[config.mk]
export PLATFORM = asap7
export DESIGN_NAME = mem_access_ctrl
export DESIGN_NICKNAME = d
export VERILOG_FILES = /design/src/rtl/mem_access_ctrl.sv
export SDC_FILE = /design/constraint.sdc
export NUM_CORES = 1
export LEC_CHECK = 0
export ABC_CLOCK_PERIOD_IN_PS = 266
export BUFFER_PORTS_ARGS = -buffer_cell BUFx2_ASAP7_75t_R
export CAP_MARGIN = 40
export CORE_MARGIN = 1.5
export CORE_UTILIZATION = 45
export CORNER = BC
export DETAILED_ROUTE_END_ITERATION = 10
export PLACE_DENSITY = 0.7
export SLEW_MARGIN = 0
export SYNTH_ARGS = -nofsm -noshare
export SYNTH_HDL_FRONTEND = slang
export SYNTH_SLANG_ARGS = --single-unit
[constraint.sdc]
# times in ps, capacitances in fF
create_clock -name clk -period 266 [get_ports clk]
set_input_delay 0 -clock clk [delete_from_list [all_inputs] [get_ports clk]]
set_output_delay 0 -clock clk [all_outputs]
set_load 0.5 [all_outputs]
[src/rtl/mem_access_ctrl.sv]
// Memory access sequencer: arbitrates fetch (owner 0) and data (owner 1) round-robin
// and steps MAR/RAM/MDR control through ADDR, RWAIT, CAPT or WR.
module mem_access_ctrl #(
  parameter int RAM_LAT = 1,
  parameter int CNT_W   = 3
) (
  input  logic clk,
  input  logic Clear,
  input  logic fetch_req,
  input  logic data_req,
  input  logic data_we,
  output logic fetch_gnt,
  output logic data_gnt,
  output logic MARIn,
  output logic mem_rd,
  output logic mem_we,
  output logic Read,
  output logic MDRIn,
  output logic fetch_done,
  output logic data_done,
  output logic busy
);

  typedef enum logic [2:0] {
    S_IDLE,
    S_ADDR,
    S_RWAIT,
    S_CAPT,
    S_WR
  } state_t;

  localparam logic [CNT_W-1:0] LAT_LOAD = (RAM_LAT > 0) ? CNT_W'(RAM_LAT - 1) : '0;

  state_t           r_state;
  state_t           w_state_nxt;
  logic             r_owner;
  logic             r_last_owner;
  logic             r_op_we;
  logic [CNT_W-1:0] r_lat_cnt;
  logic             w_any_req;
  logic             w_winner;

  // On contention the requester that did not win last time goes first.
  always_comb begin
    w_any_req = fetch_req | data_req;
    if (fetch_req && data_req) begin
      w_winner = ~r_last_owner;
    end else begin
      w_winner = data_req;
    end
  end

  always_comb begin
    w_state_nxt = r_state;
    case (r_state)
      S_IDLE: begin
        if (w_any_req) begin
          w_state_nxt = S_ADDR;
        end
      end
      S_ADDR: begin
        if (r_op_we) begin
          w_state_nxt = S_WR;
        end else if (RAM_LAT == 0) begin
          w_state_nxt = S_CAPT;
        end else begin
          w_state_nxt = S_RWAIT;
        end
      end
      S_RWAIT: begin
        if (r_lat_cnt == '0) begin
          w_state_nxt = S_CAPT;
        end
      end
      S_CAPT:  w_state_nxt = S_IDLE;
      S_WR:    w_state_nxt = S_IDLE;
      default: w_state_nxt = S_IDLE;
    endcase
  end

  always_ff @(posedge clk or negedge Clear) begin
    if (!Clear) begin
      r_state      <= S_IDLE;
      r_owner      <= 1'b0;
      r_last_owner <= 1'b1;
      r_op_we      <= 1'b0;
      r_lat_cnt    <= '0;
    end else begin
      r_state <= w_state_nxt;
      if (r_state == S_IDLE && w_any_req) begin
        r_owner      <= w_winner;
        r_last_owner <= w_winner;
        r_op_we      <= w_winner & data_we;
      end
      if (r_state == S_ADDR && !r_op_we) begin
        r_lat_cnt <= LAT_LOAD;
      end else if (r_state == S_RWAIT && r_lat_cnt != '0) begin
        r_lat_cnt <= r_lat_cnt - 1'b1;
      end
    end
  end

  // Outputs depend only on registered state and owner, never on the request inputs.
  always_comb begin
    fetch_gnt  = 1'b0;
    data_gnt   = 1'b0;
    MARIn      = 1'b0;
    mem_rd     = 1'b0;
    mem_we     = 1'b0;
    Read       = 1'b0;
    MDRIn      = 1'b0;
    fetch_done = 1'b0;
    data_done  = 1'b0;
    busy       = (r_state != S_IDLE);
    case (r_state)
      S_ADDR: begin
        MARIn     = 1'b1;
        fetch_gnt = ~r_owner;
        data_gnt  = r_owner;
      end
      S_RWAIT: begin
        mem_rd = 1'b1;
      end
      S_CAPT: begin
        mem_rd     = 1'b1;
        Read       = 1'b1;
        MDRIn      = 1'b1;
        fetch_done = ~r_owner;
        data_done  = r_owner;
      end
      S_WR: begin
        mem_we    = 1'b1;
        data_done = 1'b1;
      end
      default: ;
    endcase
  end

endmodule
[asap7_excerpts/config.mk]
# From asap7/config.mk (excerpt)
# A value set with ?= is a default, which the design's own settings replace.
export DONT_USE_CELLS          = *x1p*_ASAP7* *xp*_ASAP7*
export DONT_USE_CELLS          += SDF* ICG*
export MIN_ROUTING_LAYER       ?= M2
export MIN_CLK_ROUTING_LAYER   ?= M4
export MAX_ROUTING_LAYER       ?= M7
[asap7_excerpts/tech.lef]
# From asap7/lef/asap7_tech_1x_201209.lef (excerpt)
LAYER M1
  TYPE ROUTING ;
  DIRECTION VERTICAL ;
  PITCH 0.036 ;
  WIDTH 0.018 ;
END M1
LAYER M2
  TYPE ROUTING ;
  DIRECTION HORIZONTAL ;
  WIDTH 0.018 ;
  PITCH 0.045 0.036 ;
END M2
LAYER M3
  TYPE ROUTING ;
  DIRECTION VERTICAL ;
  PITCH 0.036 ;
  WIDTH 0.018 ;
END M3
LAYER M4
  TYPE ROUTING ;
  DIRECTION HORIZONTAL ;
  PITCH 0.048 ;
  WIDTH 0.024 ;
END M4
LAYER M5
  TYPE ROUTING ;
  DIRECTION VERTICAL ;
  PITCH 0.048 ;
  WIDTH 0.024 ;
END M5
LAYER M6
  TYPE ROUTING ;
  DIRECTION HORIZONTAL ;
  PITCH 0.064 ;
  WIDTH 0.032 ;
END M6
LAYER M7
  TYPE ROUTING ;
  DIRECTION VERTICAL ;
  PITCH 0.064 ;
  WIDTH 0.032 ;
  TYPE ROUTING ;
  DIRECTION VERTICAL ;
END M7
# From asap7/lef/asap7sc7p5t_28_R_1x_220121a.lef (excerpt)
SITE asap7sc7p5t
  CLASS CORE ;
  SIZE 0.054 BY 0.270 ;
END asap7sc7p5t
[asap7_excerpts/setRC.tcl]
# From asap7/setRC.tcl (excerpt)
# Resistance in kohm and capacitance in fF, per um of wire. Final timing uses extracted values instead.
set_layer_rc -layer M2 -resistance 4.62311E-02 -capacitance 1.84542E-01
set_layer_rc -layer M3 -resistance 3.63251E-02 -capacitance 1.53955E-01
set_layer_rc -layer M4 -resistance 2.03083E-02 -capacitance 1.89434E-01
set_layer_rc -layer M5 -resistance 1.93005E-02 -capacitance 1.71593E-01
set_layer_rc -layer M6 -resistance 1.18619E-02 -capacitance 1.76146E-01
set_layer_rc -layer M7 -resistance 1.25311E-02 -capacitance 1.47030E-01
set_wire_rc -signal -resistance 3.23151E-02 -capacitance 1.73323E-01
set_wire_rc -clock -resistance 5.13971E-02 -capacitance 1.44549E-01
[asap7_excerpts/cells.lib]
/* Parts of the Liberty data used for synthesis and timing (excerpt, values as in the source).
   Cells: for some kinds of gate, the type with the most total area after synthesis of run 1. It
   also covers part of the worst setup path after layout of run 1. Delay tables are given for some
   arcs of that path, cut to the rows and columns near its slews and loads. All files have the units
   and conditions of the first. Other cells, attributes and tables are omitted. */
/* asap7/lib/NLDM/asap7sc7p5t_AO_RVT_FF_nldm_211120.lib.gz */
library (asap7sc7p5t_AO_RVT_FF_nldm_211120) {
  delay_model : table_lookup;
  capacitive_load_unit (1,ff);
  leakage_power_unit : "1pW";
  time_unit : "1ps";
  voltage_unit : "1V";
  nom_temperature : 0;
  nom_voltage : 0.77;
  operating_conditions (PVT_0P77V_0C) {
    process : 1;
    temperature : 0;
    voltage : 0.77;
  }
  cell (AO31x2_ASAP7_75t_R) {
    area : 0.23328;
    leakage_power () {
      value : 141.733;
    }
    pin (Y) {
      direction : output;
      function : "(A1 * A2 * A3) + (B)";
    }
    pin (A1) {
      direction : input;
      capacitance : 1.23661;
    }
    pin (A2) {
      direction : input;
      capacitance : 1.15767;
    }
    pin (A3) {
      direction : input;
      capacitance : 1.1476;
    }
    pin (B) {
      direction : input;
      capacitance : 0.995971;
    }
  }
}
/* asap7/lib/NLDM/asap7sc7p5t_INVBUF_RVT_FF_nldm_220122.lib.gz */
library (asap7sc7p5t_INVBUF_RVT_FF_nldm_211120) {
  lu_table_template (delay_template_7x7_x1) {
    variable_1 : input_net_transition;
    variable_2 : total_output_net_capacitance;
  }
  cell (BUFx2_ASAP7_75t_R) {
    area : 0.0729;
    pin (Y) {
      direction : output;
      function : "A";
      timing () {
        related_pin : "A";
        timing_sense : positive_unate;
        timing_type : combinational;
        cell_rise (delay_template_7x7_x1) {
          index_1 ("5, 10, 20");
          index_2 ("1.44, 2.88");
          values ( \
            "12.833, 15.1458", \
            "14.375, 16.6819", \
            "17.1077, 19.4002" \
          );
        }
      }
    }
    pin (A) {
      direction : input;
      capacitance : 0.577042;
    }
  }
  cell (INVx3_ASAP7_75t_R) {
    area : 0.0729;
    pin (Y) {
      direction : output;
      function : "!A";
      timing () {
        related_pin : "A";
        timing_sense : negative_unate;
        timing_type : combinational;
        cell_rise (delay_template_7x7_x1) {
          index_1 ("40, 80");
          index_2 ("1.44, 2.88");
          values ( \
            "9.57215, 12.661", \
            "12.9264, 17.0005" \
          );
        }
      }
    }
    pin (A) {
      direction : input;
      capacitance : 1.95945;
    }
  }
}
/* asap7/lib/NLDM/asap7sc7p5t_SIMPLE_RVT_FF_nldm_211120.lib.gz */
library (asap7sc7p5t_SIMPLE_RVT_FF_nldm_250407) {
  lu_table_template (delay_template_7x7) {
    variable_1 : input_net_transition;
    variable_2 : total_output_net_capacitance;
  }
  cell (AND2x2_ASAP7_75t_R) {
    area : 0.08748;
    cell_leakage_power : 91.3895;
    leakage_power () {
      value : 91.3895;
    }
    pin (Y) {
      direction : output;
      function : "(A * B)";
    }
    pin (A) {
      direction : input;
      capacitance : 0.565527;
    }
    pin (B) {
      direction : input;
      capacitance : 0.577011;
    }
  }
  cell (AND3x1_ASAP7_75t_R) {
    area : 0.08748;
    pin (Y) {
      direction : output;
      function : "(A * B * C)";
      timing () {
        related_pin : "C";
        timing_sense : positive_unate;
        timing_type : combinational;
        cell_rise (delay_template_7x7) {
          index_1 ("5, 10, 20");
          index_2 ("5.76, 11.52");
          values ( \
            "32.1907, 47.435", \
            "32.8505, 48.1122", \
            "34.0846, 49.3432" \
          );
        }
      }
    }
    pin (A) {
      direction : input;
      capacitance : 0.653322;
    }
    pin (B) {
      direction : input;
      capacitance : 0.612447;
    }
    pin (C) {
      direction : input;
      capacitance : 0.645417;
    }
  }
}
/* asap7/lib/NLDM/asap7sc7p5t_SEQ_RVT_FF_nldm_220123.lib */
library (asap7sc7p5t_SEQ_RVT_FF_nldm_220123) {
  lu_table_template (delay_template_7x7) {
    variable_1 : input_net_transition;
    variable_2 : total_output_net_capacitance;
  }
  cell (DFFASRHQNx1_ASAP7_75t_R) {
    area : 0.37908;
    leakage_power () {
      value : 190.671;
    }
    pin (QN) {
      direction : output;
      function : "IQN";
      timing () {
        related_pin : "CLK";
        timing_sense : non_unate;
        timing_type : rising_edge;
        cell_fall (delay_template_7x7) {
          index_1 ("10, 20");
          index_2 ("5.76, 11.52, 23.04");
          values ( \
            "57.9249, 73.4601, 101.169", \
            "60.73, 76.2625, 103.966" \
          );
        }
      }
    }
    pin (CLK) {
      direction : input;
      capacitance : 0.503152;
    }
    pin (D) {
      direction : input;
      capacitance : 0.623429;
    }
    pin (RESETN) {
      direction : input;
      capacitance : 0.802909;
    }
    pin (SETN) {
      direction : input;
      capacitance : 1.16446;
    }
    ff (IQN,IQNN) {
      clear : "!SETN";
      clocked_on : "CLK";
      next_state : "!D";
      preset : "!RESETN";
    }
  }
}
# == Cells and area after synthesis of run 1, for the excerpt's cell types ==
# synth_cell_usage
cell_type,count,area_um2
DFFASRHQNx1,9,3.412
AND2x2,7,0.612
AO31x2,2,0.467
AND3x1,3,0.262
BUFx2,1,0.073
INVx3,1,0.073
types not in the excerpt (20),33,3.324
all cells,56,8.223

# == Worst setup path after layout of run 1, arc by arc ==
# Loads are pin plus wire capacitance. Wire resistance can move a delay away from a plain table lookup.
# layout_path_start
path_type,register -> output
launch_clk_at_ps,28.6
# layout_arcs
cell_type,pins,edge_in_out,wire_delay_in_ps,input_slew_ps,output_load_fF,cell_delay_ps
DFFASRHQNx1,CLK -> QN,rise -> fall,0.0,13.9,9.04,67.3
INVx3,A -> Y,fall -> rise,1.4,59.3,2.17,12.9
AND3x1,C -> Y,rise -> rise,0.1,15.8,7.39,37.5
AND2x2,B -> Y,rise -> rise,0.3,50.0,0.77,22.1
BUFx2,A -> Y,rise -> rise,0.1,7.5,0.67,12.4
# layout_capture
arrival_time_ps,182.9
t_required_ps,266.0
path_slack_ps,83.1

==> run summary, run 1 <==
CP Capture Type: primary output
Core ar.: 17.1 um^2
area grow syn2layout: 33.0%
fin crit share: 0.687
worst-skew pair later-pin latency: 29 ps
Placed Area: 9.99 um^2
#FFs+latches synth: 9
most frequent cells in the layout: BUFx2 (27), DFFASRHQNx1 (9), TIEHIx1 (9)
peak supply drop: 6.86 mV
Fin. Hold Viols: 0
commonest non-fill, non-tap cell in the layout: BUFx2
Die ar.: 52.9 um^2
R2R setup slack: 99 ps
largest net degree at the start of global routing: 10
Final #Nets: 93
P per Cell Area: 25900 nW/um^2
prevailing post-synth register cell: DFFASRHQNx1
die width: 7.27 um
Worst EP required: 266 ps
Via density: 5.59
share of the synthesized area in the top cell type: 0.415
cell count after synthesis: 56
RSZ-0062 raised after global routing: false
vias in the first global route: 625
Max Slew Vio Count: 0
Die Y: 7.27 um
Hold WC Path Type: in -> async
worst reg2reg endpoint: r_op_we
Final Hold Slack: 3.65 ps
cells on worst reg2reg path: 4
DR vias: 654
Power, Total: 0.283 mW
clk buf depth: 2
GRT overflow: 0
initial core utilization: 0.482
DRC Markers: 0
IO Port Bufs: 14
first-pass GRT wire length: 280 um
Post-DRT Antenna Nets: 0
critical path class: reg -> out
internal power: 0.171 mW
total routed wirelength: 162 um
Clock H-tree levels: 1
Netlist Area Pre-Place: 8.22 um^2
post-route minimum period: 183 ps
setup ws final: 83.1 ps
Fmax: 5470 MHz
status: finished clean
1st-iter DRT viols: 8
Sw Share: 0.397
crit-path max FO: 9
# Max-Cap Violations: 0
Fin Setup TNS: 0 ps
Setup Fix Bufs, Post-CTS: 0
Routed WL per cell: 1.38 um
fillers: 89
GRT Resource Usage Total: 0.0426
setup violators final: 0
actual slew at the worst max-slew pin: 65.6 ps
Startpoint Class: flip-flop
CTS tree: built
Seq/Total Area, Yosys: 0.415
top post-synthesis cells by area: DFFASRHQNx1 (41%), AND2x2 (7.4%), AO31x2 (5.7%)
fin area: 10.9 um^2
mean post-synth cell area: 0.147 um^2
first drt pass iteration count: 2
Setup WS pre-CTS: 110 ps
Comb power frac: 0.533
Leak: 5.06 nW
clk_skew: 1.57 ps
FP Rows: 15
routability cong.: 0.475
sequential share of power: 0.331
layout cell share with drive strength beyond 1: 0.517
Slew headroom: 0.795
CTS buffer count: 3
root buffer selected by CTS: BUFx2
Final HPWL DP: 129 um
Clock power frac: 0.135
total net switching power: 0.112 mW
CP arrival: 183 ps
clk sinks: 9
I/O pins: 15
Ys Warns: 1
Antenna diodes: 0
Synth cell types: 26
fraction of registers with async set/reset: 1.00
R2R Path Start: r_state[0]
Reg clk slew, reported paths: 14 ps
Yosys top cell by area: DFFASRHQNx1
[final cells by class]
type	count	area, um^2	area share
clock buffer	4	0.292	0.0267
inverter	9	0.423	0.0387
multi-input combinational	33	3.86	0.353
sequential	9	3.41	0.312
tap	30	0.875	0.0800
tie	9	0.394	0.0360
timing repair buffer	23	1.68	0.153
[how the worst max path moves through the flow]
stage               startpoint         end  slack [ps]  depth (start not counted)
CTS                 r_state[0]   fetch_gnt          84                          4
finish              r_state[0]   fetch_gnt          83                          4
floorplan           r_state[1]  r_state[0]         131                          3
global placement    r_state[0]  r_state[1]         113                          3
global route        r_state[0]   fetch_gnt          77                          4
detailed placement  r_state[0]  r_state[1]         110                          3
[flip-flops by register name (all words and copies together), names as in the netlist]
signal,flops
r_lat_cnt,3
r_op_we,1
r_state,3
r_last_owner,1
r_owner,1
[power groups by stage]
stage / clock (mW) / combinational [mW] / sequential, mW
floorplan: 0 / 0.135 / 0.0807
global placement: 0 / 0.141 / 0.0943
detailed placement: 0 / 0.142 / 0.0947
CTS: 0.0386 / 0.152 / 0.0936
global route: 0.0410 / 0.159 / 0.0956
finish: 0.0383 / 0.151 / 0.0937
[metal layers]
| layer | vias up | GRT usage | wire (um) |
|---|---|---|---|
| M4 | 9 | 0.0162 | 15 |
| M2 | 346 | 0.100 | 68 |
| M5 | 0 | 0.0173 | 8 |
| M7 | - | 0 | 0 |
| M3 | 53 | 0.0755 | 71 |
| M6 | 0 | 0 | 0 |
| M1 | 246 | - | - |
[per-stage QoR]
step	util	instances
3_5_place_dp	0.585	104
4_1_cts	0.641	117
2_1_floorplan	-	64
5_1_grt	0.641	117
6_report	0.641	117
3_3_place_gp	0.585	104
[critical path, cell delays in order (launching register included)]
cell and delay (ps):
DFFASRHQNx1 67, INVx3 13, AND3x1 38, AND2x2 22, BUFx2 12
[cells by family (layout without fill, tap and decap cells)]
group,Yosys count,in the layout,synth area share
and+or+nand+nor,18,18,0.220
AOI/OAI and AO/OA,15,15,0.250
buffers and inverters,13,36,0.110
DFF,9,9,0.415
other,1,9,0.00532
[synth_stat cells, types with 2 or more instances]
master / n
DFFASRHQNx1: 9
INVx1: 8
AND2x2: 7
AND3x1: 3
AO21x1: 2
AO31x2: 2
AOI21x1: 2
AOI22x1: 2
BUFx6f: 2
OA21x2: 2
OR5x1: 2
[repair_timing]
| item | 4_1_cts | 5_1_grt |
|---|---|---|
| endpoints found under the hold margin | 12 | 0 |
| hold buffers | 9 | 0 |
| gates resized for setup | 0 | 0 |
(Power assumes the default switching activity.)
==> run 2, diff against run 1 <==
--- a/config.mk
+++ b/config.mk
@@ -5,14 +5,14 @@
 export SDC_FILE = /design/constraint.sdc
 export NUM_CORES = 1
 export LEC_CHECK = 0
-export ABC_CLOCK_PERIOD_IN_PS = 266
+export ABC_CLOCK_PERIOD_IN_PS = 155
 export BUFFER_PORTS_ARGS = -buffer_cell BUFx2_ASAP7_75t_R
 export CAP_MARGIN = 40
 export CORE_MARGIN = 1.5
 export CORE_UTILIZATION = 45
 export CORNER = BC
 export DETAILED_ROUTE_END_ITERATION = 10
-export PLACE_DENSITY = 0.7
+export PLACE_DENSITY = 0.72
 export SLEW_MARGIN = 0
 export SYNTH_ARGS = -nofsm -noshare
 export SYNTH_HDL_FRONTEND = slang
==> constraint.sdc (replaced) <==
# times in ps, capacitances in fF
create_clock -name clk -period 155 [get_ports clk]
set_input_delay 0 -clock clk [delete_from_list [all_inputs] [get_ports clk]]
set_output_delay 0 -clock clk [all_outputs]
set_load 0.5 [all_outputs]
==> run 2 against run 1 <==
Net effect: utilization grew 3.0 points; sequential cell count unchanged; wire length increased by 2.5%; combinational power up 100%; non-clock buffer count is 4 higher; global-route usage down 0.067 points; final area rose by 4.7%.
==> run summary, run 2 (same netlist as run 1, synthesis figures left out) <==
post-route minimum period: 150 ps
total routed wirelength: 166 um
GRT overflow: 0
M3 wire len: 78 um
Sw Share: 0.388
DR vias: 657
Final #Nets: 97
fin crit share: 0.970
total net switching power: 0.200 mW
actual slew at the worst max-slew pin: 43.6 ps
Fmax: 6650 MHz
commonest non-fill, non-tap cell in the layout: BUFx2
Core ar.: 17.1 um^2
Die Y: 7.27 um
Fin. Hold Viols: 0
clk_skew: 1.32 ps
Post-DRT Antenna Nets: 0
Hold WC Path Type: in -> reg
FP Rows: 15
setup violators final: 0
layout cell share with drive strength beyond 1: 0.560
CP Capture Type: primary output
first-pass GRT wire length: 267 um
Clock power frac: 0.126
# Max-Cap Violations: 0
CP arrival: 150 ps
most frequent cells in the layout: BUFx2 (25), DFFASRHQNx1 (9), TIEHIx1 (9)
crit-path cells: INVx3 -> AND3x2 -> BUFx3 -> BUFx2
clk buf depth: 2
Fin Setup TNS: 0 ps
Via density: 5.43
biggest regs: r_lat_cnt x3, r_state x3
DRC Markers: 0
routability cong.: 0.475
Worst EP required: 155 ps
Antenna diodes: 0
Slew headroom: 0.864
critical path's slowest cell: DFFASRHQNx1
peak supply drop: 11.1 mV
area grow syn2layout: 39.2%
crit-path max FO: 6
sequential share of power: 0.276
first drt pass iteration count: 2
Max Slew Vio Count: 0
DRT M2 WL: 66 um
worst-skew pair later-pin latency: 28 ps
P per Cell Area: 45200 nW/um^2
internal power: 0.316 mW
root buffer selected by CTS: BUFx2
Comb power frac: 0.598
M4 wire len: 14 um
Clock H-tree levels: 1
Routed WL per cell: 1.37 um
IO Port Bufs: 14
RSZ-0062 raised after global routing: false
GRT Resource Usage Total: 0.0419
vias in the first global route: 594
1st-iter DRT viols: 21
critical path class: reg -> out
clk sinks: 9
CTS buffer count: 3
CP peak stage delay: 50 ps
Reg clk slew, reported paths: 13 ps
Die ar.: 52.9 um^2
Leak: 5.67 nW
die width: 7.27 um
status: finished clean
highest routing layer actually used: M5
I/O pins: 15
CTS tree: built
initial core utilization: 0.482
Startpoint Class: flip-flop
largest net degree at the start of global routing: 10
Final HPWL DP: 127 um
Power, Total: 0.517 mW
[run 2: metal layers]
layer / vias up / global-route usage
M7: - / 0
M6: 0 / 0
M5: 0 / 0.0231
M4: 8 / 0.0187
M3: 35 / 0.0736
M2: 360 / 0.0922
M1: 254 / -
[run 2: through the flow]
step | cells | setup slack [ps] | cell area (um^2) | hold slack, ps | util
2_1_floorplan | 64 | 20.4 | 8.57 | -25.8 | -
3_3_place_gp | 107 | 16.2 | 10.2 | 4.78 | 0.601
3_5_place_dp | 107 | 14.7 | 10.2 | 4.81 | 0.601
4_1_cts | 120 | 3.44 | 11.4 | 1.01 | 0.666
5_1_grt | 121 | 0.0214 | 11.4 | 0.780 | 0.671
6_report | 121 | 4.61 | 11.4 | 1.62 | 0.671
[run 2: what timing repair did]
item,in CTS,in global routing
endpoints found under the hold margin,12,0
hold buffers,7,0
endpoints found under the setup margin,7,2
setup buffers,2,1
resized for setup,3,0
cloned,0,0
[run 2: final timing paths]
path / endpoint / cells after the start / slack (ps) / from
worst min-delay path: r_owner / 3 / 2 / data_req
worst min register to register: r_lat_cnt[2] / 1 / 43 / r_lat_cnt[2]
max in group asynchronous: r_last_owner / 4 / 128 / Clear
min in group asynchronous: r_owner / 4 / 4 / Clear
worst max-delay path: MARIn / 4 / 5 / r_state[0]
worst max register to register: r_op_we / 4 / 7 / r_state[0]
[run 2: final cells by class]
type                    instances  area (um^2)
fillers                        91         5.61
multi-input cells              33         3.98
flip-flops and latches          9         3.41
repair buffers                 27         2.06
well taps                      30        0.875
inverters                       9        0.437
tie cells                       9        0.394
clock buffers                   4        0.292
[run 2: critical path, delay by kind of cell (launching register included)]
| kind | cells | cell delay (ps) |
|---|---|---|
| DFF | 1 | 50 |
| buffers and inverters | 3 | 42 |
| and+or+nand+nor | 1 | 29 |
[run 2: power groups by stage]
stage	sequential, mW	clock (mW)	combinational, mW
3_5_place_dp	0.153	0	0.272
4_1_cts	0.143	0.0659	0.307
6_report	0.143	0.0651	0.309
3_3_place_gp	0.152	0	0.269
5_1_grt	0.145	0.0690	0.323
2_1_floorplan	0.138	0	0.232
==> run 3, diff against run 2 <==
--- a/config.mk
+++ b/config.mk
@@ -5,14 +5,14 @@
 export SDC_FILE = /design/constraint.sdc
 export NUM_CORES = 1
 export LEC_CHECK = 0
-export ABC_CLOCK_PERIOD_IN_PS = 155
+export ABC_CLOCK_PERIOD_IN_PS = 140
 export BUFFER_PORTS_ARGS = -buffer_cell BUFx2_ASAP7_75t_R
 export CAP_MARGIN = 40
 export CORE_MARGIN = 1.5
 export CORE_UTILIZATION = 45
 export CORNER = BC
 export DETAILED_ROUTE_END_ITERATION = 10
-export PLACE_DENSITY = 0.72
+export PLACE_DENSITY = 0.7
 export SLEW_MARGIN = 0
 export SYNTH_ARGS = -nofsm -noshare
 export SYNTH_HDL_FRONTEND = slang
==> constraint.sdc (replaced) <==
# times in ps, capacitances in fF
create_clock -name clk -period 140 [get_ports clk]
set_input_delay 0 -clock clk [delete_from_list [all_inputs] [get_ports clk]]
set_output_delay 0 -clock clk [all_outputs]
set_load 0.5 [all_outputs]
==> run 3 against run 2 <==
Net effect: the flow now finishes with violations (negative setup slack); sequential share of layout area is 5.2 points lower; final area is 21% higher; via count grew 16%; clock skew grew 0.12 ps; wire length grew 33%; sequential power rose by 14%; critical endpoint is now r_op_we; largest power group unchanged.
==> run summary, run 3 (same netlist as run 1, synthesis figures left out) <==
# Max-Cap Violations: 0
fin crit share: 1.07
R2R setup slack: -10 ps
CTS buffer count: 3
worst reg2reg endpoint: r_op_we
Fin. Hold Viols: 0
crit path from: r_state[0]
status: finished with violations
Non-Filler Instances: 133
fin area: 13.8 um^2
Placed Area: 10.6 um^2
commonest non-fill, non-tap cell in the layout: BUFx2
Fin Setup TNS: -59.3 ps
Hold WC Path Type: in -> reg
Reg clk slew, reported paths: 14 ps
area grow syn2layout: 68.3%
cells on worst reg2reg path: 4
clk sinks: 9
setup violators final: 12
post-route minimum period: 150 ps
I/O pins: 15
worst-skew pair later-pin latency: 29 ps
post-layout util: 0.811
layout cell share with drive strength beyond 1: 0.631
CP arrival: 166 ps
clk_skew: 1.44 ps
Leak: 8.70 nW
Max Slew Vio Count: 0
vias in the first global route: 679
Worst setup endpoint: r_op_we
setup ws final: -10.1 ps
Setup WS pre-CTS: -0.512 ps
IO Port Bufs: 14
actual slew at the worst max-slew pin: 53.1 ps
R2R Path Start: r_state[0]
Final HPWL DP: 128 um
Fmax: 6660 MHz
routability cong.: 0.493
largest net degree at the start of global routing: 10
highest routing layer actually used: M5
1st-iter DRT viols: 7
Final Hold Slack: 1.75 ps
first-pass GRT wire length: 336 um
first drt pass iteration count: 2
most frequent cells in the layout: BUFx2 (17), BUFx3 (14), BUFx6f (12)
Startpoint Class: flip-flop
Clock H-tree levels: 1
Core ar.: 17.1 um^2
CTS tree: built
failing checks: negative setup slack
Final #Nets: 109
M3 wire len: 120 um
DRC Markers: 0
Post-DRT Antenna Nets: 0
clk buf depth: 2
DR vias: 762
root buffer selected by CTS: BUFx2
total routed wirelength: 220 um
Antenna diodes: 0
Die ar.: 52.9 um^2
initial core utilization: 0.482
Worst EP required: 155 ps
M4 wire len: 14 um
Via density: 5.73
GRT Resource Usage Total: 0.0537
Post-Place Cells: 111
Die Y: 7.27 um
peak supply drop: 15.2 mV
DRT M2 WL: 79 um
die width: 7.27 um
P per Cell Area: 55600 nW/um^2
GRT overflow: 0
crit-path max FO: 6
biggest regs: r_lat_cnt x3, r_state x3
critical path class: reg -> reg
Routed WL per cell: 1.65 um
Power, Total: 0.770 mW
RSZ-0062 raised after global routing: true
Slew headroom: 0.834
CP Capture Type: flip-flop
FP Rows: 15
==> run 3: cell count changes in the layout (fill, tap and decap cells not counted), sizes merged <==
cell | previous run | this run
BUF | 31 | 43
==> run 3: cell type report <==
class / count / area [um^2]
Multi-Input combinational cell: 33 / 4.49
Timing Repair Buffer: 39 / 3.92
Tap cell: 30 / 0.875
Clock buffer: 4 / 0.292
Sequential cell: 9 / 3.41
Inverter: 9 / 0.452
Tie cell: 9 / 0.394
Fill cell: 79 / 3.22
==> run 3: timing repair <==
item,CTS,global route
hold buffers,6,1
pin swaps,4,2
endpoints found under the setup margin,11,16
endpoints found under the hold margin,12,1
gates resized for setup,20,15
setup buffers,11,0
==> run 3: power by group <==
group          internal, mW  switching (mW)
registers             0.120          0.0423
logic                 0.340           0.194
clock network        0.0378          0.0360
==> run 3: layer usage <==
layer | global-route usage | up-vias
M1 | - | 278
M2 | 0.107 | 432
M3 | 0.111 | 41
M4 | 0.0162 | 11
M5 | 0.0281 | 0
M6 | 0 | 0
M7 | 0 | -
==> run 3: worst min-delay path by stage <==
| stage | start | to | slack [ps] | cells after the start |
|---|---|---|---|---|
| 2_1_floorplan | Clear | r_last_owner | -26 | 0 |
| 3_3_place_gp | Clear | r_owner | 5 | 1 |
| 3_5_place_dp | Clear | r_owner | 5 | 1 |
| 4_1_cts | data_req | r_owner | 0.5 | 3 |
| 5_1_grt | data_we | r_op_we | 0.9 | 3 |
| 6_report | data_we | r_op_we | 2 | 3 |
==> run 3: critical path, stage by stage (launching register included) <==
cell	delay, ps
DFFASRHQNx1	53
BUFx3	20
AND3x4	24
OA21x2	18
AO32x2	20
